`config.mk`:
```
export PLATFORM = ihp-sg13g2
export DESIGN_NAME = ysyx_2022040010_mem_arbiter
export DESIGN_NICKNAME = d
export VERILOG_FILES = /design/src/rtl/ysyx_2022040010_mem_arbiter.sv
export SDC_FILE = /design/constraint.sdc
export NUM_CORES = 1
export LEC_CHECK = 0
export BUFFER_PORTS_ARGS = -buffer_cell sg13g2_buf_2
export CAP_MARGIN = 20
export CORE_MARGIN = 30
export CORE_UTILIZATION = 32
export DETAILED_ROUTE_END_ITERATION = 8
export GPL_TIMING_DRIVEN = 0
export MAX_ROUTING_LAYER = Metal4
export PLACE_DENSITY = 0.86
export SKIP_LAST_GASP = 1
export SYNTH_ARGS = -nofsm -noshare
export SYNTH_HDL_FRONTEND = slang
export SYNTH_SLANG_ARGS = --single-unit
export TNS_END_PERCENT = 20
```
`constraint.sdc`:
```
create_clock -name clk -period 0.9 [get_ports clk]
set_clock_uncertainty 0.05 [all_clocks]
set_input_delay 0.135 -clock clk [delete_from_list [all_inputs] [get_ports clk]]
set_output_delay 0.135 -clock clk [all_outputs]
set_load 0.005 [all_outputs]
```
`src/rtl/ysyx_2022040010_mem_arbiter.sv`:
```
// Memory port arbiter: the ICache and the DCache share one burst memory port.
// Round-robin on ties, with no preemption. One fixed-length burst per grant.
//
// state | meaning
// ------+------------------------------------------------------------
// IDLE  | no burst in flight; a pending request is latched as owner
// ADDR  | m_req high; waiting for the memory to accept the address
// DATA  | beats flow; the counter tracks accepted or received beats
module ysyx_2022040010_mem_arbiter #(
    parameter int ADDR_W    = 32,
    parameter int DATA_W    = 64,
    parameter int BURST_LEN = 4
) (
    input  logic              clk,
    input  logic              rst,

    input  logic              i_req,
    input  logic [ADDR_W-1:0] i_addr,
    output logic              i_rvalid,
    output logic [DATA_W-1:0] i_rdata,
    output logic              i_done,

    input  logic              d_req,
    input  logic              d_we,
    input  logic [ADDR_W-1:0] d_addr,
    input  logic [DATA_W-1:0] d_wdata,
    output logic              d_wnext,
    output logic              d_rvalid,
    output logic [DATA_W-1:0] d_rdata,
    output logic              d_done,

    output logic              m_req,
    output logic              m_we,
    output logic [ADDR_W-1:0] m_addr,
    input  logic              m_gnt,
    output logic [DATA_W-1:0] m_wdata,
    input  logic              m_wready,
    input  logic              m_rvalid,
    input  logic [DATA_W-1:0] m_rdata,

    output logic              stallreq_for_cache,
    output logic              rw_over
);

    localparam int CNT_W = $clog2(BURST_LEN);
    localparam logic [CNT_W-1:0] LAST_BEAT = CNT_W'(BURST_LEN - 1);

    typedef enum logic [1:0] {
        S_IDLE,
        S_ADDR,
        S_DATA
    } state_t;

    typedef enum logic {
        OWN_I,
        OWN_D
    } owner_t;

    state_t           state;
    owner_t           owner;
    owner_t           last_owner;
    logic [CNT_W-1:0] beat_cnt;

    logic grant_d;
    logic in_data;
    logic own_d;
    logic beat;
    logic last_beat;

    // On a tie the master that did not own the previous burst wins.
    assign grant_d   = d_req & (~i_req | (last_owner == OWN_I));

    // Gating with rst keeps a burst aborted by reset from signalling anything.
    assign in_data   = (state == S_DATA) & ~rst;
    assign own_d     = (owner == OWN_D);
    assign beat      = in_data & (m_we ? m_wready : m_rvalid);
    assign last_beat = beat & (beat_cnt == LAST_BEAT);

    always_ff @(posedge clk) begin
        if (rst) begin
            state      <= S_IDLE;
            owner      <= OWN_I;
            last_owner <= OWN_I;
            beat_cnt   <= '0;
            m_req      <= 1'b0;
            m_we       <= 1'b0;
            m_addr     <= '0;
        end else begin
            case (state)
                S_IDLE: begin
                    if (i_req | d_req) begin
                        state <= S_ADDR;
                        m_req <= 1'b1;
                        if (grant_d) begin
                            owner  <= OWN_D;
                            m_we   <= d_we;
                            m_addr <= d_addr;
                        end else begin
                            owner  <= OWN_I;
                            m_we   <= 1'b0;
                            m_addr <= i_addr;
                        end
                    end
                end
                S_ADDR: begin
                    if (m_gnt) begin
                        state    <= S_DATA;
                        m_req    <= 1'b0;
                        beat_cnt <= '0;
                    end
                end
                S_DATA: begin
                    if (beat) begin
                        beat_cnt <= beat_cnt + CNT_W'(1);
                        if (beat_cnt == LAST_BEAT) begin
                            state      <= S_IDLE;
                            last_owner <= owner;
                        end
                    end
                end
                default: state <= S_IDLE;
            endcase
        end
    end

    // Read data is steered combinationally; only the owner sees valid.
    assign i_rvalid = in_data & ~own_d & m_rvalid;
    assign d_rvalid = in_data &  own_d & ~m_we & m_rvalid;
    assign d_wnext  = in_data &  own_d &  m_we & m_wready;
    assign i_rdata  = m_rdata;
    assign d_rdata  = m_rdata;

    assign m_wdata  = (own_d & m_we & (state != S_IDLE)) ? d_wdata : '0;

    assign i_done   = last_beat & ~own_d;
    assign d_done   = last_beat &  own_d;
    assign rw_over  = last_beat;

    assign stallreq_for_cache = (i_req | d_req) & ~rw_over & ~rst;

endmodule

```
# Yosys cells after proc, flatten, opt, wreduce, memory -nomap -nowiden
# Index checks and enable logic that the tools add are counted.
[totals]
regBits = 40
output_inout_bits = 233
wordCells = 65
[op_classes]
addsub = 1
n_eq_ne = 7
mux = 16
n_bitwise = 25
n_reduce_logical = 9
[op_table]
columns = ["operator", "n"]
rows = [
  ["64-bit two-way mux", 1],
  ["32-bit two-way mux", 1],
  ["1-bit AND", 17],
  ["2-bit two-way mux", 6],
  ["3-bit AND reduction", 3],
  ["2-bit != test (second input constant)", 3],
  ["1-bit inverter", 6],
  ["2-bit case mux with 3 select lines", 1],
  ["2-bit nonzero test", 3],
  ["1-bit two-way mux", 5],
  ["2-bit equality test (second input constant)", 2],
  ["2-bit case mux with 2 select lines", 1],
  ["4-bit AND reduction", 1],
  ["2-bit by 1-bit adder with 2-bit output (second input constant)", 1],
  ["2-bit by 1-bit equality test with 1-bit output (second input constant)", 1],
  ["2-bit zero test", 1],
  ["2-bit by 1-bit != test with 1-bit output (second input constant)", 1],
  ["1-bit bitwise OR", 2],
  ["1-bit case mux with 2 select lines", 1],
  ["2-bit AND reduction", 1],
]

# Longest topological paths before layout
[logic_depth]
word_depth = 7
ltp_mapped = 7
ltp_nobuf = 4

# Worst setup path after synthesis
# Ideal clock, no wire load.
[synth_timing]
kind = "register to register"
from = "reg m_we"
to = "reg last_owner"
setup_ns = 0.115
t_arrival_ns = 0.769
required_time_ns = 0.735
setup_slack_ns = -0.034
stages_incl_launch_ff = 6
n_path_buf = 1
cell_sequence = "dfrbpq_1 > mux2_1 > and4_1 > buf_8 > and2_2 > or2_1"
[synth_between]
elab_chain_len = 3
[synth_lines]
columns = ["element", "line_no", "text"]
rows = [
  ["start: declaration", "33", "output logic m_we,"],
  ["start signal: assignment", "96", "m_we <= d_we;"],
  ["1-bit two-way mux", "76", "assign beat = in_data & (m_we ? m_wready : m_rvalid);"],
  ["1-bit AND", "76", ""],
  ["3-bit AND reduction (no source line)", "--", ""],
  ["end signal: assignment", "117", "last_owner <= owner;"],
  ["end: declaration", "61", "owner_t last_owner;"],
]
# Every way passes these cells.
# A chain may end at the register's enable or synchronous reset.

# Worst setup path after layout
[layout_timing]
from = "reg m_we"
to = "out d_done"
[layout_between]
elab_chain_len = 4
[layout_lines]
columns = ["element", "line_no", "text"]
rows = [
  ["1-bit two-way mux", "76", ""],
  ["1-bit AND", "76", ""],
  ["1-bit AND", "77", "assign last_beat = beat & (beat_cnt == LAST_BEAT);"],
  ["1-bit AND", "136", "assign d_done = last_beat & own_d;"],
  ["end: declaration", "30", "output logic d_done,"],
]
# Every way passes these cells.

==> results.sh <==
export IMPL_num_antenna_cells=0
export IMPL_yosysTopAreaCell="dfrbpq_1"
export IMPL_drive_above_1_share_pct=46.8
export IMPL_die_w_um=193
export IMPL_finalSetupViolCount=110
export IMPL_top_layer_used="Metal4"
export IMPL_clock_root_buffer="buf_4"
export IMPL_hold_path_class="in -> reg"
export IMPL_dp_cells=872
export IMPL_ys_types=29
export IMPL_gp_congestion=0.887
export IMPL_grt_pass1_wl_um=39900
export IMPL_power_leakage_nw=534
export IMPL_first_pass_iters=5
export IMPL_worst_slack_ns=-0.385
export IMPL_grt_setup_unrepaired="yes"
export IMPL_tritoncts="built"
export IMPL_cts_inserted_buffers=9
export IMPL_slew_limit_headroom_pct=92.6
export IMPL_synth_area_per_cell_sq_um=12.8
export IMPL_worst_setup_path_type="reg -> out"
export IMPL_hpwl_um=27900
export IMPL_wl_per_cell_um=34.3
export IMPL_r2r_start="state[0]"
export IMPL_port_buffers=366
export IMPL_status="finished with violations"
export IMPL_layout_min_cycle_time_ns=1.28
export IMPL_ys_ff_latch=40
export IMPL_violations="negative setup slack"
export IMPL_max_cap_violations=0
export IMPL_finalSetupTns_ns=-30.14
export IMPL_path_clk_slew_ns=0.04
export IMPL_nWellTaps=0
export IMPL_ctsLongestPathBuffers=2
export IMPL_r2r_end="m_addr[10]"
export IMPL_synthCells=439
export IMPL_nets=1103
export IMPL_drv_slew=0
export IMPL_overflow=0
export IMPL_htree_levels=3
export IMPL_core_area_sq_mm=0.0175
export IMPL_die_h_um=193
export IMPL_worstSetupStartpoint="m_we"
export IMPL_drt_iter0_markers=227
export IMPL_vias=4366
export IMPL_viasPerCell=4.81
export IMPL_initial_utilization_pct=32.2
export IMPL_clock_fmax_ghz=0.779
export IMPL_grt_pass1_vias=4312
export IMPL_fanout_violations=0
export IMPL_p_per_area_mw_per_mm2=490
export IMPL_dieArea_sq_mm=0.0371
export IMPL_yosysWarningCount=1
export IMPL_fin_crit_sh_pct=143
export IMPL_clkLatencyLatePin_ns=0.22
export IMPL_cts_sink_count=40
export IMPL_yosysMostFrequentCell="buf_1"
export IMPL_post_route_drc_count=0
export IMPL_grt_util_all_layers_pct=14.3
export IMPL_io_pins=433
export IMPL_wl_metal2_um=16600
export IMPL_end_kind="primary output"
export IMPL_hold_viol=0
export IMPL_synth_area_sq_mm=0.00563
export IMPL_synth_top_area_share_pct=34.8
export IMPL_antenna_found_initial=0
export IMPL_critPathArrivalTime_ns=1.10
export IMPL_multi_input_area_sq_mm=0.00231
export IMPL_crit_path_end="d_done"
export IMPL_ys_top_cells_by_area="dfrbpq_1 35%, buf_1 18%, and2_1 11%, a21oi_1 11%, and3_1 7.2%"
export IMPL_syn2layout_area_growth_pct=81.0
export IMPL_yosys_top_cells_count="140 x buf_1, 68 x and2_1, 67 x a21oi_1, 40 x dfrbpq_1, 34 x o21ai_1"
export IMPL_fp_row_count=35
export IMPL_crit_fanout=5
export IMPL_crit_required_ns=0.71
export IMPL_routed_wl_um=31100
export IMPL_grt_max_degree=9
export IMPL_holdWs_ns=0.0459
export IMPL_regToRegSetupSlack_ns=-0.27
export IMPL_fill_cells=1022
export IMPL_routed_wl_metal3_um=14100
export IMPL_worstMarginPinSlew_ns=0.186
export IMPL_power_mw=4.99
export IMPL_register_area_sq_mm=0.00197
export IMPL_ant_nets=0
export IMPL_dr_wl_metal4_um=479
export IMPL_start_kind="flip-flop"
export IMPL_synthFlopType="dfrbpq_1"
export IMPL_ys_seq_area_share_pct=34.8
export IMPL_fin_cells=908
export IMPL_ir_worst_vdd_v=0.00649
export IMPL_r2r_cells=9
## state kept, by name, indices dropped and copies added, names as in the netlist
register    cells
m_addr         32
beat_cnt        2
state           2
last_owner      1
m_req           1
m_we            1
own_d           1
## worst min path at each step
stage               slack (ns)  cells after the start    end  start
floorplan                 0.20                      2   m_we   d_we
global route              0.03                      3   m_we   d_we
CTS                       0.04                      3   m_we   d_we
global placement          0.24                      2  m_req  m_req
detailed placement        0.22                      2   m_we    rst
finish                    0.05                      3   m_we   d_we
## critical path, stage by stage, from the launching register on
cell	delay, ns
dfrbpq_2	0.20
buf_8	0.08
mux2_1	0.15
and4_1	0.17
buf_8	0.09
and2_2	0.11
buf_8	0.07
## cells in the final DEF, fill, tap and decap left out
cell type,netlist,final
buf_2,4,374
buf_1,140,177
and2_1,68,68
a21oi_1,67,67
tiehi,1,40
dfrbpq_1,40,36
o21ai_1,34,34
and3_1,32,32
buf_8,11,16
buf_4,2,11
buf_16,0,8
nand2_1,4,4
dfrbpq_2,0,4
nor2_2,3,3
inv_2,1,3
nand2b_1,3,3
nand3_1,3,3
nand4_1,3,3
and4_1,2,2
nor3_2,0,2
nor2_1,2,2
nor3_1,4,2
nand2_2,2,2
nor2b_1,2,2
inv_1,4,2
mux2_1,1,1
and2_2,1,1
nor2b_2,1,1
a22oi_1,1,1
or2_1,1,1
nand3b_1,1,1
a21o_1,1,1
dlygate4sd3_1,0,1
## through the flow
step / utilization [%] / setup slack [ns] / area, sq um
after floorplan: - / 0.00885 / 5920
after global placement: 52.9 / -0.172 / 9240
after CTS: 57.1 / -0.370 / 9970
after detailed placement: 54.1 / -0.582 / 9440
final: 58.4 / -0.385 / 10200
after global routing: 58.4 / -0.444 / 10200
## what timing repair did
action	CTS	global route
endpoints found under the setup margin	106	109
gates resized for setup	38	20
setup buffers	7	14
hold buffers	1	0
pin swaps	4	7
hold endpoints to repair	1	0
## logic make-up (layout without fill, tap and decap cells)
kind of cell	count (synthesis)	in the layout	share of synthesized area (%)
compound gates	103	103	16.7
buf+inv	162	592	24.3
flops	40	40	34.8
mux	1	1	0.322
other cells	1	40	0.129
simple gates	132	132	23.7
## metal layers
metal	global-route usage (%)	vias to the layer above
Metal5	-	-
Metal4	0.145	0
Metal3	16.7	79
Metal2	25.2	2030
Metal1	-	2257
## layout make-up
type                            instances  area share [%]
Timing Repair Buffer                  416            40.0
Buffer                                155            13.1
Multi-Input combinational cell        236            22.7
Inverter                                5           0.320
Clock buffer                           16            1.78
Sequential cell                        40            19.3
Tie cell                               40            2.85
## power breakdown
| part | total, mW | switching [mW] | internal, mW |
|---|---|---|---|
| Clock | 0.879 | 0.424 | 0.454 |
| Combinational | 1.40 | 0.621 | 0.773 |
| Sequential | 2.72 | 0.0675 | 2.65 |
(Power assumes the default switching activity.)
